### config.mk
export PLATFORM = asap7
export DESIGN_NAME = pcpi_dispatch
export DESIGN_NICKNAME = d
export VERILOG_FILES = /design/src/rtl/pcpi_dispatch.sv
export SDC_FILE = /design/constraint.sdc
export NUM_CORES = 1
export LEC_CHECK = 0
export BUFFER_PORTS_ARGS = -buffer_cell BUFx2_ASAP7_75t_R
export CORE_ASPECT_RATIO = 1.5
export CORE_MARGIN = 1
export CORE_UTILIZATION = 49
export CORNER = TC
export DETAILED_ROUTE_END_ITERATION = 8
export PLACE_DENSITY = 0.86
export SLEW_MARGIN = 20
export SYNTH_ARGS = -nofsm -noshare
export SYNTH_HDL_FRONTEND = slang
export SYNTH_SLANG_ARGS = --single-unit
### constraint.sdc
# times in ps, capacitances in fF
create_clock -name clk -period 455 [get_ports clk]
set_input_delay 22.75 -clock clk [delete_from_list [all_inputs] [get_ports clk]]
set_output_delay 22.75 -clock clk [all_outputs]
set_load 2 [all_outputs]
### src/rtl/pcpi_dispatch.sv
// PCPI request dispatcher: claims M-extension and custom-0 instructions from the core,
// forwards them to one of two coprocessor ports, and returns the result with a busy timeout.
module pcpi_dispatch #(
    parameter int TIMEOUT_CYCLES = 64
) (
    input  logic        clk,
    input  logic        resetn,
    input  logic        pcpi_valid,
    input  logic [31:0] pcpi_insn,
    input  logic [31:0] pcpi_rs1,
    input  logic [31:0] pcpi_rs2,
    output logic        pcpi_wr,
    output logic [31:0] pcpi_rd,
    output logic        pcpi_wait,
    output logic        pcpi_ready,
    output logic [1:0]  cp_valid,
    output logic [31:0] cp_insn,
    output logic [31:0] cp_rs1,
    output logic [31:0] cp_rs2,
    input  logic [1:0]  cp_ready,
    input  logic [1:0]  cp_wr,
    input  logic [1:0]  cp_busy,
    input  logic [31:0] cp_rd0,
    input  logic [31:0] cp_rd1,
    output logic        timeout_err
);

    typedef enum logic [1:0] {
        IDLE  = 2'd0,
        BUSY  = 2'd1,
        RESP  = 2'd2,
        DRAIN = 2'd3
    } state_t;

    localparam logic [7:0] LAST_COUNT = 8'(TIMEOUT_CYCLES - 1);

    state_t      state, state_n;
    logic        sel, sel_n;
    logic [7:0]  count, count_n;
    logic [31:0] insn_n, rs1_n, rs2_n;
    logic [1:0]  cp_valid_n;
    logic        wait_n, ready_n, wr_n, terr_n;
    logic [31:0] rd_n;

    logic claim_m, claim_custom;
    logic sel_ready, sel_wr;
    logic [31:0] sel_rd;

    // cp_busy is informational only; it never steers the dispatcher.
    logic unused_busy;
    assign unused_busy = ^cp_busy;

    assign claim_m      = (pcpi_insn[6:0] == 7'b0110011) && (pcpi_insn[31:25] == 7'b0000001);
    assign claim_custom = (pcpi_insn[6:0] == 7'b0001011);

    assign sel_ready = sel ? cp_ready[1] : cp_ready[0];
    assign sel_wr    = sel ? cp_wr[1]    : cp_wr[0];
    assign sel_rd    = sel ? cp_rd1      : cp_rd0;

    // Next-state and next-output logic; every output is registered from these values.
    always_comb begin
        // NOTE: every variable gets a default first so no path can infer a latch.
        state_n    = state;
        sel_n      = sel;
        count_n    = count;
        insn_n     = cp_insn;
        rs1_n      = cp_rs1;
        rs2_n      = cp_rs2;
        cp_valid_n = 2'b00;
        wait_n     = 1'b0;
        ready_n    = 1'b0;
        wr_n       = 1'b0;
        rd_n       = 32'd0;
        terr_n     = 1'b0;

        unique case (state)
            IDLE: begin
                if (pcpi_valid && (claim_m || claim_custom)) begin
                    state_n    = BUSY;
                    sel_n      = claim_custom;
                    count_n    = 8'd0;
                    insn_n     = pcpi_insn;
                    rs1_n      = pcpi_rs1;
                    rs2_n      = pcpi_rs2;
                    cp_valid_n = claim_custom ? 2'b10 : 2'b01;
                    wait_n     = 1'b1;
                end
            end
            BUSY: begin
                if (!pcpi_valid) begin
                    state_n = IDLE;
                end else if (sel_ready) begin
                    state_n = RESP;
                    ready_n = 1'b1;
                    wr_n    = sel_wr;
                    rd_n    = sel_rd;
                end else if (count == LAST_COUNT) begin
                    state_n = RESP;
                    ready_n = 1'b1;
                    terr_n  = 1'b1;
                end else begin
                    count_n    = count + 8'd1;
                    cp_valid_n = sel ? 2'b10 : 2'b01;
                    wait_n     = 1'b1;
                end
            end
            RESP: begin
                state_n = DRAIN;
            end
            DRAIN: begin
                // The core must drop pcpi_valid before a new request can be claimed.
                if (!pcpi_valid) begin
                    state_n = IDLE;
                end
            end
            default: state_n = IDLE;
        endcase
    end

    always_ff @(posedge clk) begin
        if (!resetn) begin
            state       <= IDLE;
            sel         <= 1'b0;
            count       <= 8'd0;
            cp_insn     <= 32'd0;
            cp_rs1      <= 32'd0;
            cp_rs2      <= 32'd0;
            cp_valid    <= 2'b00;
            pcpi_wait   <= 1'b0;
            pcpi_ready  <= 1'b0;
            pcpi_wr     <= 1'b0;
            pcpi_rd     <= 32'd0;
            timeout_err <= 1'b0;
        end else begin
            // NOTE: sequential state uses non-blocking assignments so all registers update together.
            state       <= state_n;
            sel         <= sel_n;
            count       <= count_n;
            cp_insn     <= insn_n;
            cp_rs1      <= rs1_n;
            cp_rs2      <= rs2_n;
            cp_valid    <= cp_valid_n;
            pcpi_wait   <= wait_n;
            pcpi_ready  <= ready_n;
            pcpi_wr     <= wr_n;
            pcpi_rd     <= rd_n;
            timeout_err <= terr_n;
        end
    end

endmodule

==> results by group, run 1 <==
Global route
  – Pin count of the biggest net entering global routing: 108
  – GRT Resource Usage Total: a little under an eighth
  – Vias in the first global route: 8081
  – First-pass GRT wire length: roughly 3.7 mm
  – Gr ovfl total: 0

Min path
  – Hold Crit Class: in -> reg

Outcome
  – Run status: complete, no violations

Logic synthesis
  – Syn Nets: 863
  – Biggest area consumer among synthesized cells: DFFHQNx1
  – Synth area leaders: DFFHQNx1 48%, OA211x2 12%, NAND2x1 9.4%, INVx1 7.1%, AO21x1 4.4%
  – Primary FF master, synth: DFFHQNx1
  – Sequential element share of the synthesized area: approximately half
  – Post-Syn Instances: around 690
  – Synth Warn #: 1
  – Syn Area/Cell: between 0.1 and 0.15 um^2
  – Yosys cell types: 29
  – Post-synthesis cell area: 88.0 um^2
  – Synth top area share: 48.0%
  – Async SR Flop Fraction: 0%
  – Yosys reg bits: about 150

STA
  – Final Hold Violating Endpoints: 0
  – Fin Setup TNS: 0 ps
  – Tmin final: 356 ps
  – Worst-Margin Slew: 225 ps
  – Rel. slew slack: 29.8%
  – Period utilization: 78.3%
  – Fmax: 2810 MHz
  – Final setup viols: 0
  – Skew final: 5.20 ps
  – Max-slew violation count: 0
  – RSZ-0062 raised after global routing: false

CTS
  – Reg clk slew, reported paths: 20 ps
  – TritonCTS sink count: 145
  – CTS H-tree depth: 4
  – Clock root cell: BUFx4
  – CTS Hold Bufs: between 200 and 250
  – CTS resizes: 0
  – Setup Fix Bufs, Post-CTS: 0
  – CTS tree: built
  – CTS Buffer Depth: 2
  – Worst-skew pair later-pin latency: roughly 83 ps
  – CTS buffer count: 17

Drt
  – Routed M2 length: 732 um
  – Vias/cell: approximately 6.0
  – Starting DRT DRC Count: between 150 and 200
  – M4 Wirelength: 324 um
  – Overall routed net length: 2.55 mm
  – Detailed Routing Iterations Pass 1: 4
  – Avg WL per Cell: approximately 1.8 um
  – Vias: 8355
  – Residual DRC count: 0
  – DRT antenna net count: 0
  – M3 wire len: 1.31 mm

Critical path
  – RR Startpoint: sel
  – Kind of critical path: reg -> reg
  – Critical Path RT: 522 ps
  – CP peak stage delay: approximately 84 ps
  – Worst reg-to-reg setup slack: 99 ps
  – Worst setup endpoint: count[4]
  – Most used cell, CP: AO21x1
  – CP startpoint: sel
  – Worst path cell trace: AND2x2 > AO21x1 > OR5x1 > AO21x1 > XOR2x2 > AND3x2
  – Crit-path slowest cell: DFFHQNx1
  – Crit Path Max Fanout: 12
  – Crit Reg-Reg Endpoint: count[4]
  – Worst setup EP type: flip-flop
  – WP data arrival: 423 ps
  – Nature of the critical path startpoint: flip-flop
  – Worst r2r path cells: 6

Placed design
  – Placer Congestion: 0.568
  – Final HPWL DP: between 1 and 1.5 mm
  – Placed inst area: roughly 110 um^2
  – Port-buffer cells: 300

Die
  – Core Region: about 180 um^2
  – IO Pins: 303
  – Std-Cell Rows: 60
  – Die area: 238 um^2
  – Initial core utilization: 49.8%
  – DIE HEIGHT: around 18 um
  – Die X: 12.9 um

Power and ir drop
  – Leak: 0.138 uW
  – Worst vdd ir: 0.00455 V
  – P per Cell Area: 6730 mW/mm^2

Job
  – Max Cap Violations: 0

Layout
  – Share of cells above drive strength 1: 60.8%
  – Fin nets: around 1400
  – # diodes: 0
  – Post-route cell area: 138 um^2
  – P&R area growth vs syn: 56.6%
[cells in the mapped netlist (all sizes together), types with 2 or more instances]
cell type and count:
DFFHQN 145, INV 144, NAND2 95, OA211 92, BUF 49, AND3 45, AO21 44, AND2 43
NOR2 6, OR3 5, OR2 4, OAI21 3, OR4 3, XOR2 3, AND5 2, AOI211 2
AOI21 2, NOR3 2, OR5 2
[flip-flops by register name (all words and copies together), names as in the netlist]
signal / flops
cp_rs2: 32
cp_rs1: 32
cp_valid: 2
count: 8
cp_insn: 32
pcpi_wait: 1
state: 2
pcpi_wr: 1
pcpi_rd: 32
timeout_err: 1
sel: 1
pcpi_ready: 1
[layout make-up]
class	count	area, um^2
inverters	144	6.31
flip-flops and latches	145	42.3
fillers	675	38.8
multi-input cells	356	34.9
repair buffers	592	43.8
well taps	120	3.50
clock buffers	24	5.79
clock inverters	8	1.41
[worst max-delay path: cells and delay by family, from the launching register on]
family | cells | cell delay, ps
simple gates | 3 | 147
flops | 1 | 84
compound gates | 2 | 70
xor+xnor | 1 | 37
[cells in the final DEF (no fill, tap or decap), drive strengths merged]
| cell type | instances |
|---|---|
| BUF | 616 |
| INV | 149 |
| DFFHQN | 145 |
| NAND2 | 95 |
| OA211 | 92 |
| AND3 | 45 |
| AO21 | 44 |
| AND2 | 43 |
| NOR2 | 6 |
| OR3 | 5 |
| OR2 | 4 |
| OR4 | 3 |
| OAI21 | 3 |
| XOR2 | 3 |
| CKINVDC | 3 |
| OR5 | 2 |
| NOR3 | 2 |
| AND5 | 2 |
| AOI211 | 2 |
| AOI21 | 2 |
| OA21 | 1 |
| AND4 | 1 |
| OAI22 | 1 |
[cell families after synthesis]
family	share of synthesized area, %
buffers and inverters	12.4
xor gates and xnor gates	0.546
and+or+nand+nor	21.2
AOI/OAI and AO/OA	17.9
DFF	48.0
[metal layers]
layer / global-route usage [%] / vias to the layer above / share of wire, %
M7: 0 / - / 0
M6: 0 / 0 / 0
M5: 5.59 / 0 / 6.8
M4: 5.60 / 171 / 13
M3: 25.7 / 650 / 52
M2: 21.4 / 4198 / 29
M1: - / 3336 / -
[worst min-delay path by stage]
stage               cells after the start     endpoint  slack, ps          start
detailed placement                      1   cp_insn[0]         54     cp_insn[0]
finish                                  4    cp_rs2[9]          3    pcpi_rs2[9]
CTS                                     3  pcpi_rd[21]        -25     cp_rd1[21]
global route                            4    cp_rs2[9]        0.1    pcpi_rs2[9]
floorplan                               1  cp_insn[10]         42  pcpi_insn[10]
global placement                        1   cp_insn[1]         54     cp_insn[1]
[per-stage QoR]
| stage | power [uW] | hold WS [ps] | util, % | cells | worst slack [ps] |
|---|---|---|---|---|---|
| CTS | 920 | -25.4 | 75.6 | 1329 | 99.7 |
| global route | 943 | 0.137 | 78.1 | 1389 | 90.3 |
| floorplan | 425 | 42.2 | - | 694 | 125 |
| detailed placement | 452 | 54.2 | 62.3 | 1074 | 97.9 |
| global placement | 452 | 53.8 | 62.3 | 1074 | 102 |
| finish | 929 | 2.93 | 78.1 | 1389 | 98.9 |
[power by group]
| part | total, uW | internal [uW] | switching, uW |
|---|---|---|---|
| logic | 98.3 | 64.3 | 33.9 |
| clock network | 446 | 281 | 165 |
| registers | 385 | 382 | 2.31 |
| total | 929 | 728 | 201 |
No activity file was read; power rests on OpenSTA's default activity.
==> run 2, diff against run 1 <==
CORE_UTILIZATION = 44   (was 49)
PLACE_DENSITY = 0.82   (was 0.86)
clock period = 310 ps   (was 455 ps; I/O delays follow)
==> results by group, run 2 (synthesis gave the netlist of run 1 again) <==
Outcome
  – Run status: complete, no violations

Global route
  – GRT Resource Usage Total: 11.6% (-0.38 points)
  – Vias in the first global route: 8102 (+0.26%)
  – First-pass GRT wire length: 3.84 mm (+3.2%)
  – Pin count of the biggest net entering global routing: 80 (-26%)
  – Gr ovfl total: 0 (unchanged)

STA
  – Fmax: 3330 MHz (+19%)
  – Period utilization: 96.7% (+18 points)
  – Tmin final: 300 ps (-56.2 ps)
  – Skew final: 5.64 ps (+0.435 ps)
  – Rel. slew slack: 63.9% (+34 points)
  – Final setup viols: 0 (unchanged)
  – RSZ-0062 raised after global routing: false
  – Worst-Margin Slew: 115 ps (-109 ps)
  – Final Hold Violating Endpoints: 0 (unchanged)
  – Final hold slack: 7.31 ps (+4.38 ps)
  – Max-slew violation count: 0 (unchanged)

Placed design
  – Final HPWL DP: 1.61 mm (+7.7%)
  – Placed Cells: 1100 (+2.4%)
  – Port-buffer cells: 300 (unchanged)
  – Placer Congestion: 0.575 (+1.2%)

Die
  – IO Pins: 303 (unchanged)
  – Initial core utilization: 45.0% (-4.8 points)
  – DIE HEIGHT: 19.3 um (+4.9%)
  – Std-Cell Rows: 63 (+5.0%)
  – Die area: 262 um^2 (+9.8%)
  – Die X: 13.6 um (+4.7%)
  – Core Region: 196 um^2 (+11%)

Critical path
  – Kind of critical path: reg -> reg
  – Nature of the critical path startpoint: flip-flop
  – Crit Path Max Fanout: 7 (-5)
  – WP data arrival: 368 ps (-55 ps)
  – Critical Path RT: 378 ps (-144 ps)
  – Worst setup EP type: flip-flop

Layout
  – # diodes: 0 (unchanged)
  – Non-Filler Instances: 1535 (+11%)
  – Fin nets: 1566 (+9.9%)
  – P&R area growth vs syn: 66.9%
  – Most frequent cells in the layout: 704 x BUFx2, 145 x DFFHQNx1, 143 x INVx1, 95 x NAND2x1, 92 x OA211x2
  – Share of cells above drive strength 1: 64.8% (+4.0 points)
  – Commonest non-fill, non-tap cell in the layout: BUFx2

Drt
  – Vias: 9302 (+11%)
  – Residual DRC count: 0 (unchanged)
  – DRT antenna net count: 0 (unchanged)
  – Detailed Routing Iterations Pass 1: 4 (unchanged)
  – Starting DRT DRC Count: 182 (-7.1%)
  – Vias/cell: 6.06 (+0.75%)
  – Avg WL per Cell: 1.97 um (+7.7%)
  – Overall routed net length: 3.03 mm (+19%)

CTS
  – CTS buffer count: 17 (unchanged)
  – Reg clk slew, reported paths: 16 ps (-4 ps)
  – Clock root cell: BUFx4
  – CTS tree: built
  – Setup Fix Bufs, Post-CTS: 0 (unchanged)
  – Worst-skew pair later-pin latency: 83 ps (about the same)
  – CTS Buffer Depth: 2 (unchanged)
  – CTS H-tree depth: 4 (unchanged)
  – TritonCTS sink count: 145 (unchanged)

Job
  – Max Cap Violations: 0 (unchanged)

Power and ir drop
  – Worst vdd ir: 0.00451 V (-0.93%)
  – P per Cell Area: 8750 mW/mm^2 (+30%)
  – Switching fraction of total power: 22.6% (+0.94 points)
  – Internal: 996 uW (+37%)
  – Leak: 0.156 uW (+13%)
  – Seq pwr share: 43.9% (+2.5 points)
  – Combinational power share: 11.8% (+1.2 points)
  – Clock share of power: 44.3% (-3.7 points)
  – P_sw: 290 uW (+45%)

Min path
  – Hold Crit Class: in -> reg
[run 2: metal layers]
layer	vias up	share of wire, %	track usage [%]	wire, um
M2	4725	29	20.6	866
M6	0	0	0	0
M5	0	6.7	5.02	202
M7	-	0	0	0
M3	750	54	25.7	1620
M1	3617	-	-	-
M4	210	11	4.89	334
[run 2: worst paths after layout]
check / from / to / slack [ps] / cells after the start
worst min-delay path: cp_rd0[0] / pcpi_rd[0] / 7 / 5
worst min register to register: cp_insn[0] / cp_insn[0] / 55 / 1
worst max register to register: sel / count[4] / 10 / 6
worst max-delay path: sel / count[4] / 10 / 6
[run 2: repair_timing]
item / in CTS / in global routing
setup endpoints to repair: 0 / 1
endpoints found under the hold margin: 130 / 55
hold buffers: 228 / 176
resized for setup: 0 / 1
[run 2: critical path, stage by stage (launching register included)]
cell      delay [ps]
DFFHQNx1          64
AND2x2            29
AO21x1            27
OR5x2             64
AO21x1            37
XOR2x2            36
AND3x2            27
[run 2: final cells by class]
type	count	area, um^2
clock buffers	22	4.77
clock inverters	9	0.787
fillers	729	48.7
inverters	144	6.31
multi-input cells	356	34.9
flip-flops and latches	145	42.3
well taps	126	3.67
repair buffers	733	54.2
[run 2: stage by stage]
stage / utilization (%) / power [uW] / TNS (ps) / cell area [um^2] / worst slack, ps
2_1_floorplan: - / 624 / -19.0 / 88.0 / -9.67
3_3_place_gp: 57.2 / 665 / 0 / 112 / 3.47
3_5_place_dp: 57.2 / 666 / 0 / 112 / 1.57
4_1_cts: 68.5 / 1250 / 0 / 134 / 9.07
5_1_grt: 75.1 / 1300 / 0 / 147 / 3.58
6_report: 75.1 / 1290 / 0 / 147 / 10.1
[run 2: power by group through the flow]
stage | combinational [uW] | sequential, uW | clock (uW)
2_1_floorplan | 42.1 | 582 | 0
3_3_place_gp | 82.9 | 582 | 0
3_5_place_dp | 83.6 | 582 | 0
4_1_cts | 118 | 565 | 569
5_1_grt | 156 | 564 | 585
6_report | 152 | 564 | 570
==> run 3, diff against run 2 <==
--- a/config.mk
+++ b/config.mk
@@ -7,2 +7,3 @@
 export LEC_CHECK = 0
+export ABC_AREA = 1
 export BUFFER_PORTS_ARGS = -buffer_cell BUFx2_ASAP7_75t_R
@@ -10,6 +11,7 @@
 export CORE_MARGIN = 1
-export CORE_UTILIZATION = 44
+export CORE_UTILIZATION = 46
 export CORNER = TC
 export DETAILED_ROUTE_END_ITERATION = 8
-export PLACE_DENSITY = 0.82
+export PLACE_DENSITY = 0.83
+export SKIP_LAST_GASP = 1
 export SLEW_MARGIN = 20
--- a/constraint.sdc
+++ b/constraint.sdc
@@ -4,2 +4,2 @@
 set_output_delay 15.5 -clock clk [all_outputs]
-set_load 2 [all_outputs]
+set_load 5 [all_outputs]
==> results by group, run 3 <==
Die
  – Std-Cell Rows: 67 (+6.3%)
  – Die X: 14.1 um (+4.2%)
  – IO Pins: 303 (unchanged)
  – Core Region: 218 um^2 (+11%)
  – DIE HEIGHT: 20.2 um (+4.4%)
  – Initial core utilization: 46.5% (+1.5 points)
  – Die area: 285 um^2 (+8.8%)

STA
  – Fmax: 3440 MHz (+3.1%)
  – RSZ-0062 raised after global routing: false
  – Tmin final: 291 ps (-9.10 ps)
  – Period utilization: 93.8% (-2.9 points)
  – Max-slew violation count: 0 (unchanged)
  – Final setup viols: 0 (unchanged)
  – Skew final: 4.88 ps (-0.761 ps)
  – Rel. slew slack: 59.8% (-4.1 points)
  – Worst-Margin Slew: 129 ps (+13.1 ps)
  – Final Hold Violating Endpoints: 0 (unchanged)
  – Fin Setup TNS: 0 ps (unchanged)

Layout
  – Share of cells above drive strength 1: 55.8% (-9.0 points)
  – Area occupied by multi-input gates: 48.0 um^2 (+38%)
  – Fin nets: 1717 (+9.6%)
  – Non-Filler Instances: 1694 (+10%)
  – P&R area growth vs syn: 59.0%
  – Filler cell count: 820 (+12%)
  – Most frequent cells in the layout: 717 x BUFx2, 158 x INVx1, 145 x DFFHQNx1, 126 x AO21x1, 108 x AOI21x1
  – Sequential cell area: 42.3 um^2 (unchanged)
  – Commonest non-fill, non-tap cell in the layout: BUFx2
  – # diodes: 0 (unchanged)

Global route
  – Pin count of the biggest net entering global routing: 56 (-30%)
  – First-pass GRT wire length: 4.35 mm (+13%)
  – Vias in the first global route: 9173 (+13%)
  – Gr ovfl total: 0 (unchanged)
  – GRT Resource Usage Total: 11.9% (+0.30 points)

CTS
  – CTS tree: built
  – CTS buffer count: 17 (unchanged)
  – Reg clk slew, reported paths: 15 ps (about the same)
  – CTS Buffer Depth: 2 (unchanged)
  – TritonCTS sink count: 145 (unchanged)
  – Worst-skew pair later-pin latency: 84 ps (about the same)
  – CTS H-tree depth: 4 (unchanged)
  – Clock root cell: BUFx4

Drt
  – Residual DRC count: 0 (unchanged)
  – Detailed Routing Iterations Pass 1: 4 (unchanged)
  – DRT antenna net count: 0 (unchanged)
  – Overall routed net length: 3.24 mm (+7.1%)
  – Vias: 10183 (+9.5%)
  – Starting DRT DRC Count: 132 (-27%)
  – Vias/cell: 6.01 (-0.80%)
  – Avg WL per Cell: 1.91 um (-2.9%)

Critical path
  – Kind of critical path: reg -> reg
  – Nature of the critical path startpoint: flip-flop
  – Worst setup EP type: flip-flop
  – Crit Path Max Fanout: 55 (+48)
  – Critical Path RT: 389 ps (+11 ps)
  – WP data arrival: 370 ps (+2 ps)

Logic synthesis
  – Post-Syn Instances: 844 (+22%)
  – Syn Area/Cell: 0.120 um^2 (-5.3%)
  – Synth Warn #: 1 (unchanged)
  – Async SR Flop Fraction: 0% (unchanged)
  – Yosys reg bits: 145 (unchanged)
  – Syn Nets: 1013 (+17%)
  – Synth top area share: 41.7% (-6.3 points)
  – Post-synthesis cell area: 101 um^2 (+15%)
  – Synth area leaders: DFFHQNx1 42%, AOI21x1 12%, AO21x1 11%, NAND2x1 9.2%, INVx1 6.9%
  – Primary FF master, synth: DFFHQNx1
  – Top post-synthesis cells by count: 160 x INVx1, 145 x DFFHQNx1, 126 x AO21x1
  – Biggest area consumer among synthesized cells: DFFHQNx1
  – Most frequent cell after synthesis: INVx1
  – Sequential element share of the synthesized area: 41.7% (-6.3 points)
  – Yosys cell types: 27 (-6.9%)

Outcome
  – Run status: complete, no violations

Placed design
  – Port-buffer cells: 300 (unchanged)
  – Placer Congestion: 0.571 (-0.63%)
  – Final HPWL DP: 1.77 mm (+9.9%)
  – Placed Cells: 1245 (+13%)

Power and ir drop
  – Worst vdd ir: 0.00363 V (-19%)
  – P per Cell Area: 7690 mW/mm^2 (-12%)
  – Leak: 0.167 uW (+7.1%)

Min path
  – Hold Crit Class: in -> reg

Job
  – Max Cap Violations: 0 (unchanged)
==> run 3: changes by cell type after synthesis, sizes merged, moves of 4 or more <==
cell,delta
AO21,+82
OA211,-92
NOR2,+14
AND2,+31
AND3,-40
NAND3,+4
OAI21,+8
NAND2,+23
INV,+17
AOI21,+106
==> run 3: where the power goes <==
group	internal (uW)	total, uW	switching [uW]
Combinational	92.6	154	61.2
Clock	301	527	226
Sequential	557	558	0.591
Total	951	1240	287
==> run 3: stage by stage <==
step                hold slack, ps  area, um^2  setup slack [ps]  utilization (%)  power (uW)
floorplan                     22.6         101              33.9                -         615
global placement              43.4         125              18.9             57.5         661
detailed placement            43.7         125              17.4             57.5         661
CTS                          -40.9         149              3.66             68.4        1200
global route                 0.294         161              12.2             74.0        1260
finish                        3.28         161              19.2             74.0        1240
==> run 3: layer usage <==
metal	GRT usage, %	routed length [um]	part of all wire [%]	up-vias
M2	21.9	962	30	5231
M6	0	0	0	0
M4	4.55	364	11	188
M1	-	-	-	4010
M3	25.8	1720	53	754
M5	5.42	194	6.0	0
M7	0	0	0	-
==> run 3: logic make-up (layout without fill, tap and decap cells) <==
kind of cell | Yosys count | after routing | share of synthesized area (%)
compound gates | 250 | 250 | 25.1
simple gates | 231 | 231 | 21.2
xor+xnor | 5 | 5 | 0.791
buf+inv | 213 | 929 | 11.1
flops | 145 | 145 | 41.7
==> run 3: final timing paths <==
check               start         end  slack, ps  cells past startpoint
min          pcpi_insn[3]  cp_insn[3]          3                      5
min reg2reg    cp_insn[4]  cp_insn[4]         56                      1
max reg2reg      state[1]  cp_insn[9]         19                      8
max              state[1]  cp_insn[9]         19                      8
==> run 3: final cells by class <==
class                      instances  area share, %
clock buffer                      25           2.80
clock inverter                     6          0.317
inverter                         161           4.42
multi-input combinational        486           29.8
sequential                       145           26.2
tap                              134           2.42
timing repair buffer             737           34.0
==> run 3: worst max-delay path, stage by stage (launching register included) <==
cell and delay, ps:
DFFHQNx1 60, AND2x4 35, INVx2 18, NOR3x2 20
BUFx10 38, NAND2x2 25, BUFx2 24, AOI21x1 11
BUFx2 21
==> run 3: repair_timing <==
item                                    4_1_cts  5_1_grt
hold endpoints to repair                    137       55
setup buffers                                 0        2
resized for setup                             0        5
endpoints found under the setup margin        0       74
hold buffers                                256      160
